===== src/rtl/mem_dbus_ctrl.sv =====
// Memory-stage data-bus initiator: issues load/store requests, stalls the pipeline, returns aligned load data.
// Optional build macro MISALIGN_TRAP_EN: misaligned accesses skip the bus and report out_misalign.
module mem_dbus_ctrl #(
    parameter int AW = 64,
    parameter int DW = 64
) (
    input  logic          clk,
    input  logic          reset,
    input  logic          in_valid,
    input  logic          in_is_load,
    input  logic          in_is_store,
    input  logic [1:0]    in_size,
    input  logic          in_unsigned,
    input  logic [AW-1:0] in_addr,
    input  logic [DW-1:0] in_wdata,
    output logic          dreq_valid,
    output logic [AW-1:0] dreq_addr,
    output logic [2:0]    dreq_size,
    output logic [7:0]    dreq_strobe,
    output logic [DW-1:0] dreq_data,
    input  logic          dresp_data_ok,
    input  logic [DW-1:0] dresp_data,
    output logic          Dwait,
    output logic          out_done,
    output logic [DW-1:0] out_rdata
`ifdef MISALIGN_TRAP_EN
    ,
    output logic          out_misalign
`endif
);

    typedef enum logic [1:0] {IDLE, REQ, DONE} state_t;

    state_t        state_q, state_d;
    logic [AW-1:0] addr_q, addr_d;
    logic [1:0]    size_q, size_d;
    logic          unsigned_q, unsigned_d;
    logic [7:0]    strobe_q, strobe_d;
    logic [DW-1:0] data_q, data_d;
    logic          is_load_q, is_load_d;
    logic [DW-1:0] rdata_q, rdata_d;
    logic          memop;
    logic [7:0]    mask;
    logic [DW-1:0] shifted;
    logic [DW-1:0] ext;
`ifdef MISALIGN_TRAP_EN
    logic          misalign_q, misalign_d;
    logic          misaligned;
`endif

    assign memop = in_valid & (in_is_load | in_is_store);

    always_comb begin
        mask = 8'h01;
        case (in_size)
            2'd0: mask = 8'h01;
            2'd1: mask = 8'h03;
            2'd2: mask = 8'h0F;
            2'd3: mask = 8'hFF;
            default: mask = 8'h01;
        endcase
    end

`ifdef MISALIGN_TRAP_EN
    always_comb begin
        misaligned = 1'b0;
        case (in_size)
            2'd0: misaligned = 1'b0;
            2'd1: misaligned = in_addr[0];
            2'd2: misaligned = |in_addr[1:0];
            2'd3: misaligned = |in_addr[2:0];
            default: misaligned = 1'b0;
        endcase
    end
`endif

    // Load data is aligned using the address captured at issue, not the live pipeline input.
    always_comb begin
        shifted = dresp_data >> {addr_q[2:0], 3'b000};
        ext     = shifted;
        case (size_q)
            2'd0: ext = {{(DW-8){~unsigned_q & shifted[7]}}, shifted[7:0]};
            2'd1: ext = {{(DW-16){~unsigned_q & shifted[15]}}, shifted[15:0]};
            2'd2: ext = {{(DW-32){~unsigned_q & shifted[31]}}, shifted[31:0]};
            default: ext = shifted;
        endcase
    end

    always_comb begin
        state_d    = state_q;
        addr_d     = addr_q;
        size_d     = size_q;
        unsigned_d = unsigned_q;
        strobe_d   = strobe_q;
        data_d     = data_q;
        is_load_d  = is_load_q;
        rdata_d    = rdata_q;
`ifdef MISALIGN_TRAP_EN
        misalign_d = 1'b0;
`endif
        case (state_q)
            IDLE: begin
                if (memop) begin
                    addr_d     = in_addr;
                    size_d     = in_size;
                    unsigned_d = in_unsigned;
                    strobe_d   = in_is_store ? (mask << in_addr[2:0]) : '0;
                    data_d     = in_wdata << {in_addr[2:0], 3'b000};
                    is_load_d  = in_is_load;
`ifdef MISALIGN_TRAP_EN
                    if (misaligned) begin
                        state_d    = DONE;
                        misalign_d = 1'b1;
                        rdata_d    = '0;
                    end else begin
                        state_d = REQ;
                    end
`else
                    state_d = REQ;
`endif
                end
            end
            REQ: begin
                if (dresp_data_ok) begin
                    rdata_d = is_load_q ? ext : '0;
                    state_d = DONE;
                end
            end
            DONE:    state_d = IDLE;
            default: state_d = IDLE;
        endcase
    end

    always_ff @(posedge clk) begin
        if (reset) begin
            state_q    <= IDLE;
            addr_q     <= '0;
            size_q     <= '0;
            unsigned_q <= 1'b0;
            strobe_q   <= '0;
            data_q     <= '0;
            is_load_q  <= 1'b0;
            rdata_q    <= '0;
`ifdef MISALIGN_TRAP_EN
            misalign_q <= 1'b0;
`endif
        end else begin
            state_q    <= state_d;
            addr_q     <= addr_d;
            size_q     <= size_d;
            unsigned_q <= unsigned_d;
            strobe_q   <= strobe_d;
            data_q     <= data_d;
            is_load_q  <= is_load_d;
            rdata_q    <= rdata_d;
`ifdef MISALIGN_TRAP_EN
            misalign_q <= misalign_d;
`endif
        end
    end

    assign dreq_valid  = (state_q == REQ);
    assign dreq_addr   = addr_q;
    assign dreq_size   = {1'b0, size_q};
    assign dreq_strobe = strobe_q;
    assign dreq_data   = data_q;
    assign Dwait       = ((state_q == IDLE) & memop) | (state_q == REQ);
    assign out_done    = (state_q == DONE);
    assign out_rdata   = rdata_q;
`ifdef MISALIGN_TRAP_EN
    assign out_misalign = misalign_q;
`endif

endmodule


===== config.mk =====
export PLATFORM = ihp-sg13g2
export DESIGN_NAME = mem_dbus_ctrl
export DESIGN_NICKNAME = d
export VERILOG_FILES = /design/src/rtl/mem_dbus_ctrl.sv
export SDC_FILE = /design/constraint.sdc
export NUM_CORES = 1
export LEC_CHECK = 0
export BUFFER_PORTS_ARGS = -buffer_cell sg13g2_buf_4
export CORE_MARGIN = 25
export CORE_UTILIZATION = 42
export CTS_CLUSTER_SIZE = 8
export DETAILED_ROUTE_END_ITERATION = 6
export GPL_TIMING_DRIVEN = 0
export HOLD_SLACK_MARGIN = 0.03
export PLACE_DENSITY = 0.75
export SLEW_MARGIN = 20
export SYNTH_ARGS = -nofsm -noshare
export SYNTH_HDL_FRONTEND = slang
export SYNTH_SLANG_ARGS = --single-unit

===== constraint.sdc =====
create_clock -name clk -period 2.9 [get_ports clk]
set_input_delay 0.58 -clock clk [delete_from_list [all_inputs] [get_ports clk]]
set_output_delay 0.58 -clock clk [all_outputs]
set_load 0.02 [all_outputs]

==> results.toml, run 1 <==
[status]
status = "completed"

[place]
io_buffers = 397
gp_congestion = 0.625
hpwl_mm = 65.4

[clock_tree]
cts.sinks = 206
postCtsHoldBufs = 0
cts_buffers = 31
cts_tree = "done"
cts_root_buffer = "buf_8"
clk_latency_ns = 0.31
clk_pin_slew_ns = 0.03
h-tree-depth = 2
post_cts_resize_count = 0
clockBufferDepth = 3
cts_setup_buffers = 0

[pwr]
finalPower_uw = 7690
sw_frac_of_total = 0.205
p_sw_uw = 1580
p_seq_frac = 0.525
p_comb_frac = 0.163
p_int_uw = 6110
leakagePower_uw = 1.51
ir_drop_mv = 6.31
power-per-cell-area_mw_per_mm2 = 244
p_clk_frac = 0.312

[global_routing]
grt_util_all_layers = 0.125
antenna_found_initial = 0
grt_overflow = 0
grt_max_degree = 9
grt_pass1_vias = 12700
grt_pass1_wl_mm = 107

[layout]
area_growth_pct = 42.8
antenna_cells = 0
drive_above_1_share = 0.242
fin_nets = 2194

[routing]
via_per_inst = 6.42
postRouteAntennaNets = 0
wl_mm = 77.1
dr.pass1.iters = 5
drc = 0
vias = 12800
wl_per_cell_um = 38.7
detail_route.iter0.violations = 1040

[critical_path]
crit_path_end_kind = "flop"
cp.required_ns = 3.08
critPathMaxFanout = 8
critical_path_class = "primary input to flop"
ff2ff_path_depth = 12
arrival_ns = 2.57
reg2reg_slack_ns = 0.62
r2r-start = "dreq_addr[2]$_SDFFE_PP0P_"
start_kind = "primary input"
cp-startpoint = "in_addr[0]"

[logic_synthesis]
ys_seq_area_frac = 0.457
ys_ff_latch = 206
synth_area_leaders = "dfrbpq_1, mux2_1, mux4_1, nand2_1, a21oi_1"
syn_area_per_cell_um2 = 17.7
synth_top_area_cell = "dfrbpq_1"
netlist_instances = 1246
netlist.area_leader.share = 0.457
ys_warn_count = 1
netlist_top_cells_count = "nand2_1, dfrbpq_1, mux2_1, a21oi_1, nor2_1"
yosysMostFrequentCell = "nand2_1"
syn-cell-area_mm2 = 0.0221
ys_types = 31
ys.flop_type = "dfrbpq_1"

[timing]
finalMaxSlewViolations = 0
skew_ns = 0.00733
tightest_slew_ns = 0.537
max_freq_mhz = 419
tns_ns = 0
relSlewSlack = 0.786
fin_crit_sh = 0.822
finalCriticalPeriod_ns = 2.38
grt_setup_unrepaired = "false"
drv_fanout = 0
finalHoldViolations = 0
setup_violations = 0

[floorplan]
die_h_um = 279
fp.dieArea_mm2 = 0.0781
die_w_um = 279
row_count = 60
ioPinCount = 407
coreArea_mm2 = 0.0518
nWellTaps = 0
start_util = 0.427

[worst_hold_path]
hp-start = "dreq_addr[28]$_SDFFE_PP0P_"
hp-class = "flop to flop"
whs_path_depth = 2

[flow_run]
maxCapViolCount = 0
## cells by family after synthesis
logic type             count (synthesis)  share of synthesized area
DFF                                  206                      0.457
AOI/OAI and AO/OA                    268                      0.132
other                                  2                   0.000657
buffers and inverters                137                     0.0571
muxes                                174                      0.189
and+or+nand+nor                      459                      0.164
## layout make-up
class	instances	area, um^2
Fill cell	2653	20300
Multi-Input combinational cell	901	10700
Sequential cell	206	10100
Timing Repair Buffer	509	6580
Tie cell	207	1500
Clock buffer	33	1390
Buffer	125	1200
Inverter	12	65.3
Clock inverter	1	7.26
## metal layers
layer | global-route usage | vias up | wire [um]
Metal1 | - | 6039 | -
Metal2 | 0.306 | 6037 | 37100
Metal3 | 0.197 | 687 | 33800
Metal4 | 0.00976 | 48 | 5800
Metal5 | 0.000533 | - | 388
## worst max-delay path: stages
cell      delay [ns]
buf_2           0.08
buf_1           0.22
buf_2           0.18
buf_1           0.27
buf_2           0.19
buf_1           0.37
mux4_1          0.35
a221oi_1        0.25
nor3_1          0.07
## registers in the layout (all words and copies together), names as in the netlist
signal,cells
is_load_q,1
dreq_addr,64
dreq_strobe,8
state_q,2
size_q,2
dreq_data,64
unsigned_q,1
out_rdata,64
## through the flow
stage / hold slack (ns) / cell area (um^2) / cells / worst slack [ns] / util
after floorplan: 0.278 / 23600 / 1451 / 1.20 / -
after global placement: 0.288 / 29400 / 1848 / 0.821 / 0.566
after detailed placement: 0.292 / 30200 / 1960 / 0.221 / 0.582
after CTS: 0.300 / 31600 / 1994 / 0.563 / 0.609
after global routing: 0.312 / 31600 / 1994 / 0.463 / 0.609
final: 0.299 / 31600 / 1994 / 0.516 / 0.609
## power groups by stage
stage                     clock network [uW]  registers (uW)  logic, uW
after detailed placement                   0            4070       1230
after floorplan                            0            4120        591
final                                   2400            4040       1250
after global placement                     0            4060       1160
after global routing                    2510            4040       1330
after CTS                               2400            4040       1230
## final timing paths
| check | end |
|---|---|
| max | dreq_data[46]$_SDFFE_PP0P_ |
| min | dreq_addr[28]$_SDFFE_PP0P_ |
| max reg2reg | out_rdata[26]$_SDFFE_PP0P_ |
| min reg2reg | dreq_addr[28]$_SDFFE_PP0P_ |
## placed cells by master (no fill, tap or decap), drive strengths merged
master  instances
and3            1
and2            6
tiehi         206
nor2b          25
nand3b          5
tielo           1
o21ai           9
a22oi          87
or3             1
a221oi         54
or2             8
dfrbpq        206
a21oi         107
buf           667
nor4            4
mux4           51
nand2b          9
a21o           11
inv            13
mux2          123
nand4           2
nor2          103
nand2         223
nor3           47
nand3          25
Power figures use the tool's default switching activity.
==> run 2: changes to the inputs <==
PLACE_DENSITY = 0.78   (was 0.75)
clock period = 2.05 ns   (was 2.9 ns; I/O delays follow)
==> run 2 against run 1 <==
Global-route usage fell by 0.10 points. Power grew 41%. Routed wire length fell by 0.97%. Sequential share of layout area is essentially flat. Cell count rose by 0.10%. Setup slack worse by 0.48 ns. Combinational power up 42%. Critical path type unchanged. Largest cell class unchanged. Final area about the same. Critical endpoint unchanged.
==> results.toml, run 2 (synthesized netlist as in run 1, its figures left out) <==
[critical_path]
ff2ff_path_depth = 10
critPathMaxFanout = 8
cp_slowest_cell = "buf_1"
cp_top_family = "buffers and inverters"
path_buf_inv = 7
cp-startpoint = "in_addr[1]"
cp.required_ns = 2.23
crit_path_frequent_cell = "buf_2"
rr_endpoint = "out_rdata[51]$_SDFFE_PP0P_"
reg2reg_slack_ns = 0.08
critPathCapture = "dreq_data[46]$_SDFFE_PP0P_"
cp_slowest_stage_delay_ns = 0.27
arrival_ns = 2.20
r2r-start = "dreq_addr[0]$_SDFFE_PP0P_"
critical_path_class = "primary input to flop"
start_kind = "primary input"
path_depth = 10
crit_path_end_kind = "flop"
timing.critical_path.cells = "buf_2 > buf_2 > buf_1 > buf_2 > buf_1 > buf_1 > buf_2 > mux4_1 > a221oi_1 > nor3_1"

[global_routing]
busiest_layer = "Metal2"
grt_util_all_layers = 0.124
grt_overflow = 0
grt_pass1_vias = 12600
grt_max_degree = 9
grtUsagemetal3 = 0.189
grt_util_metal2 = 0.307
antenna_found_initial = 0
use_metal4 = 0.0150
grt_pass1_wl_mm = 106

[timing]
max_freq_mhz = 496
setup_violations = 0
drv_fanout = 0
tns_ns = 0
hold_slack_ns = 0.275
tightest_slew_ns = 0.486
finalCriticalPeriod_ns = 2.02
finalMaxSlewViolations = 0
fin_crit_sh = 0.984
relSlewSlack = 0.806
skew_ns = 0.00907
finalHoldViolations = 0
grt_setup_unrepaired = "false"

[layout]
fillers = 2685
final_common_cell = "buf_4"
area_growth_pct = 42.9
antenna_cells = 0
final_cell_mix = "buf_4, nand2_1, dfrbpq_1, tiehi, buf_1"
stdcell_area_mm2 = 0.0316
drive_above_1_share = 0.246
fin_nets = 2196

[routing]
drc = 0
vias = 12800
detail_route.iter0.violations = 1154
postRouteAntennaNets = 0
metal4_wirelength_mm = 5.71
dr.pass1.iters = 5
via_per_inst = 6.41
wl_metal3_mm = 32.7
wl_per_cell_um = 38.2
wl_metal2_mm = 37.7
wl_mm = 76.3

[flow_run]
maxCapViolCount = 0

[worst_hold_path]
hp-class = "primary input to flop"
hp-start = "in_addr[61]"
whs_path_depth = 3

[clock_tree]
clk_latency_ns = 0.31
clk_pin_slew_ns = 0.03
cts_tree = "done"
clockBufferDepth = 3
postCtsHoldBufs = 0
cts.sinks = 206
cts_buffers = 31
cts_root_buffer = "buf_8"
h-tree-depth = 2

[pwr]
power-per-cell-area_mw_per_mm2 = 343
ir_drop_mv = 6.20
leakagePower_uw = 1.50

[place]
hpwl_mm = 65.3
io_buffers = 397
placed_area_mm2 = 0.0302
gp_congestion = 0.634

[floorplan]
nWellTaps = 0
die_h_um = 279
start_util = 0.427
ioPinCount = 407
die_w_um = 279
fp.dieArea_mm2 = 0.0781
row_count = 60
coreArea_mm2 = 0.0518

[status]
status = "completed"
## run 2: cell count changes in the layout (fill, tap and decap cells not counted), sizes merged
cell	delta
buf	+2
## run 2: per-layer routing
metal	part of all wire	vias to the layer above
Metal5	0.0024	-
Metal4	0.075	24
Metal3	0.43	664
Metal2	0.49	6064
Metal1	-	6038
## run 2: timing repair
| action | in CTS | in global routing |
|---|---|---|
| gates cloned | 0 | 0 |
| gates resized for setup | 4 | 5 |
| setup endpoints to repair | 14 | 46 |
| setup buffers | 0 | 2 |
| pin swaps | 0 | 1 |
## run 2: area by class of cell
class                   count  area (um^2)  share of cell area
inverters                  12         65.3             0.00207
multi-input cells         901        10700               0.340
tie cells                 207         1500              0.0476
flip-flops and latches    206        10100               0.319
repair buffers            511         6610               0.209
clock buffers              33         1390              0.0439
plain buffers             125         1200              0.0379
clock inverters             1         7.26            0.000230
## run 2: how the worst min path moves through the flow
stage	to
2_1_floorplan	is_load_q$_SDFFE_PP0P_
3_3_place_gp	dreq_data[8]$_SDFFE_PP0P_
3_5_place_dp	dreq_addr[36]$_SDFFE_PP0P_
4_1_cts	dreq_addr[63]$_SDFFE_PP0P_
5_1_grt	dreq_addr[33]$_SDFFE_PP0P_
6_report	dreq_addr[61]$_SDFFE_PP0P_
## run 2: power by group
part | total, uW | switching (uW) | internal (uW)
logic | 1770 | 925 | 845
registers | 5710 | 62.0 | 5650
clock network | 3360 | 1200 | 2150
## run 2: metrics by stage
step                      worst slack [ns]  std cells  utilization  total power (uW)
after global routing               0.00866       1996        0.610             11100
after global placement               0.164       1848        0.566              7380
after CTS                          0.00610       1994        0.609             10800
final                               0.0325       1996        0.610             10800
after floorplan                      0.524       1451            -              6660
after detailed placement            -0.425       1960        0.582              7490
## run 2: worst register-to-register path: stages (launching register included)
cell	delay (ns)
dfrbpq_1	0.18
buf_2	0.11
buf_2	0.13
buf_2	0.20
buf_2	0.16
buf_1	0.26
buf_2	0.19
buf_1	0.20
mux2_1	0.22
a22oi_1	0.09
a221oi_1	0.09
==> run 3: changes to the inputs <==
GPL_TIMING_DRIVEN = 1   (was 0)
==> run 3 against run 2 <==
Critical path type is now flop to flop. Clock skew rose by 0.0016 ns. Routed wire length down 10%. Hold slack better by 0.0032 ns. Sequential cell count did not move. Final area fell by 1.6%. Combinational power shrank 8%. Critical path depth decreased by 3. Setup slack gained 0.32 ns.
==> results.toml, run 3 (synthesized netlist as in run 1, its figures left out) <==
[layout]
final_cell_mix = "buf_4, nand2_1, dfrbpq_1, tiehi, buf_1"
stdcell_area_mm2 = 0.0311
drive_above_1_share = 0.239
antenna_cells = 0
final_common_cell = "buf_4"
utilization = 0.600
area_growth_pct = 40.6
fin_nets = 2149

[routing]
wl_per_cell_um = 35.2
postRouteAntennaNets = 0
via_per_inst = 6.21
detail_route.iter0.violations = 912
vias = 12100
drc = 0
dr.pass1.iters = 4
wl_mm = 68.7

[global_routing]
grt_overflow = 0
grt_pass1_wl_mm = 98.7
grt_max_degree = 9
grt_util_all_layers = 0.112
antenna_found_initial = 0
grt_pass1_vias = 12400

[timing]
tns_ns = 0
finalMaxSlewViolations = 0
setup_violations = 0
max_freq_mhz = 588
skew_ns = 0.0107
relSlewSlack = 0.811
timing.final.ws_setup_ns = 0.349
finalCriticalPeriod_ns = 1.70
drv_fanout = 0
tightest_slew_ns = 0.473
finalHoldViolations = 0
grt_setup_unrepaired = "false"
fin_crit_sh = 0.830

[clock_tree]
cts_tree = "done"
cts_buffers = 31
clk_latency_ns = 0.30
cts.sinks = 206
cts_setup_buffers = 0
h-tree-depth = 2
cts_root_buffer = "buf_8"
post_cts_resize_count = 0
postCtsHoldBufs = 0
clk_pin_slew_ns = 0.03
clockBufferDepth = 3

[critical_path]
rr_endpoint = "out_rdata[52]$_SDFFE_PP0P_"
arrival_ns = 1.86
crit_path_end_kind = "flop"
cp.required_ns = 2.21
reg2reg_slack_ns = 0.35
r2r-start = "dreq_addr[1]$_SDFFE_PP0P_"
start_kind = "flop"
ff2ff_path_depth = 7
critPathMaxFanout = 8
critical_path_class = "flop to flop"

[floorplan]
coreArea_mm2 = 0.0518
die_w_um = 279
fp.dieArea_mm2 = 0.0781
ioPinCount = 407
die_h_um = 279
start_util = 0.427
row_count = 60
nWellTaps = 0

[flow_run]
maxCapViolCount = 0

[worst_hold_path]
hp-start = "in_addr[49]"
holdPathEnd = "dreq_addr[49]$_SDFFE_PP0P_"
hp-class = "primary input to flop"
whs_path_depth = 3

[place]
gp_congestion = 0.630
hpwl_mm = 58.7
io_buffers = 405
pre_cts_slack_ns = 0.306
placed_area_mm2 = 0.0297

[pwr]
power-per-cell-area_mw_per_mm2 = 344
leakagePower_uw = 1.54
ir_drop_mv = 7.90
finalPower_uw = 10700

[status]
status = "completed"
[run 3: cell count changes in the layout (fill, tap and decap cells not counted)]
cell and delta:
buf_1 -22, buf_8 -1, buf_2 -27, buf_4 +7
buf_16 -4
[run 3: layout make-up]
type / instances / area [um^2]
clock buffers: 33 / 1390
clock inverters: 1 / 7.26
fillers: 2644 / 20700
inverters: 12 / 65.3
multi-input cells: 901 / 10700
flip-flops and latches: 206 / 10100
tie cells: 207 / 1500
repair buffers: 589 / 7300
[run 3: layer usage]
metal	vias up	track usage	routed length, um
Metal5	-	0	16
Metal4	2	0.00693	3690
Metal3	411	0.176	30500
Metal2	5750	0.277	34500
Metal1	5934	-	-
[run 3: worst max-delay path by stage]
| stage | slack, ns | from | cells past startpoint | end |
|---|---|---|---|---|
| after floorplan | 0.52 | in_addr[0] | 6 | dreq_data[39]$_SDFFE_PP0P_ |
| after global placement | 0.36 | dresp_data_ok | 6 | out_rdata[7]$_SDFFE_PP0P_ |
| after detailed placement | 0.31 | dresp_data[63] | 7 | out_rdata[52]$_SDFFE_PP0P_ |
| after CTS | 0.36 | dreq_addr[1]$_SDFFE_PP0P_ | 7 | out_rdata[52]$_SDFFE_PP0P_ |
| after global routing | 0.23 | dreq_addr[1]$_SDFFE_PP0P_ | 7 | out_rdata[52]$_SDFFE_PP0P_ |
| final | 0.35 | dreq_addr[1]$_SDFFE_PP0P_ | 7 | out_rdata[52]$_SDFFE_PP0P_ |
[run 3: through the flow]
stage / hold slack, ns / std cells
after global placement: 0.289 / 1915
after floorplan: 0.278 / 1451
after CTS: 0.249 / 1949
final: 0.278 / 1949
after global routing: 0.249 / 1949
after detailed placement: 0.292 / 1915
[run 3: critical path, cell delays in order, from the launching register on]
cell	delay, ns
dfrbpq_1	0.24
buf_2	0.16
mux2_1	0.19
mux4_1	0.24
a22oi_1	0.12
nor2b_2	0.26
buf_1	0.22
a221oi_1	0.12
[run 3: power by group]
part / total, uW / switching, uW / internal [uW]
logic: 1620 / 835 / 782
registers: 5720 / 69.7 / 5650
clock network: 3360 / 1200 / 2150
total: 10700 / 2110 / 8580
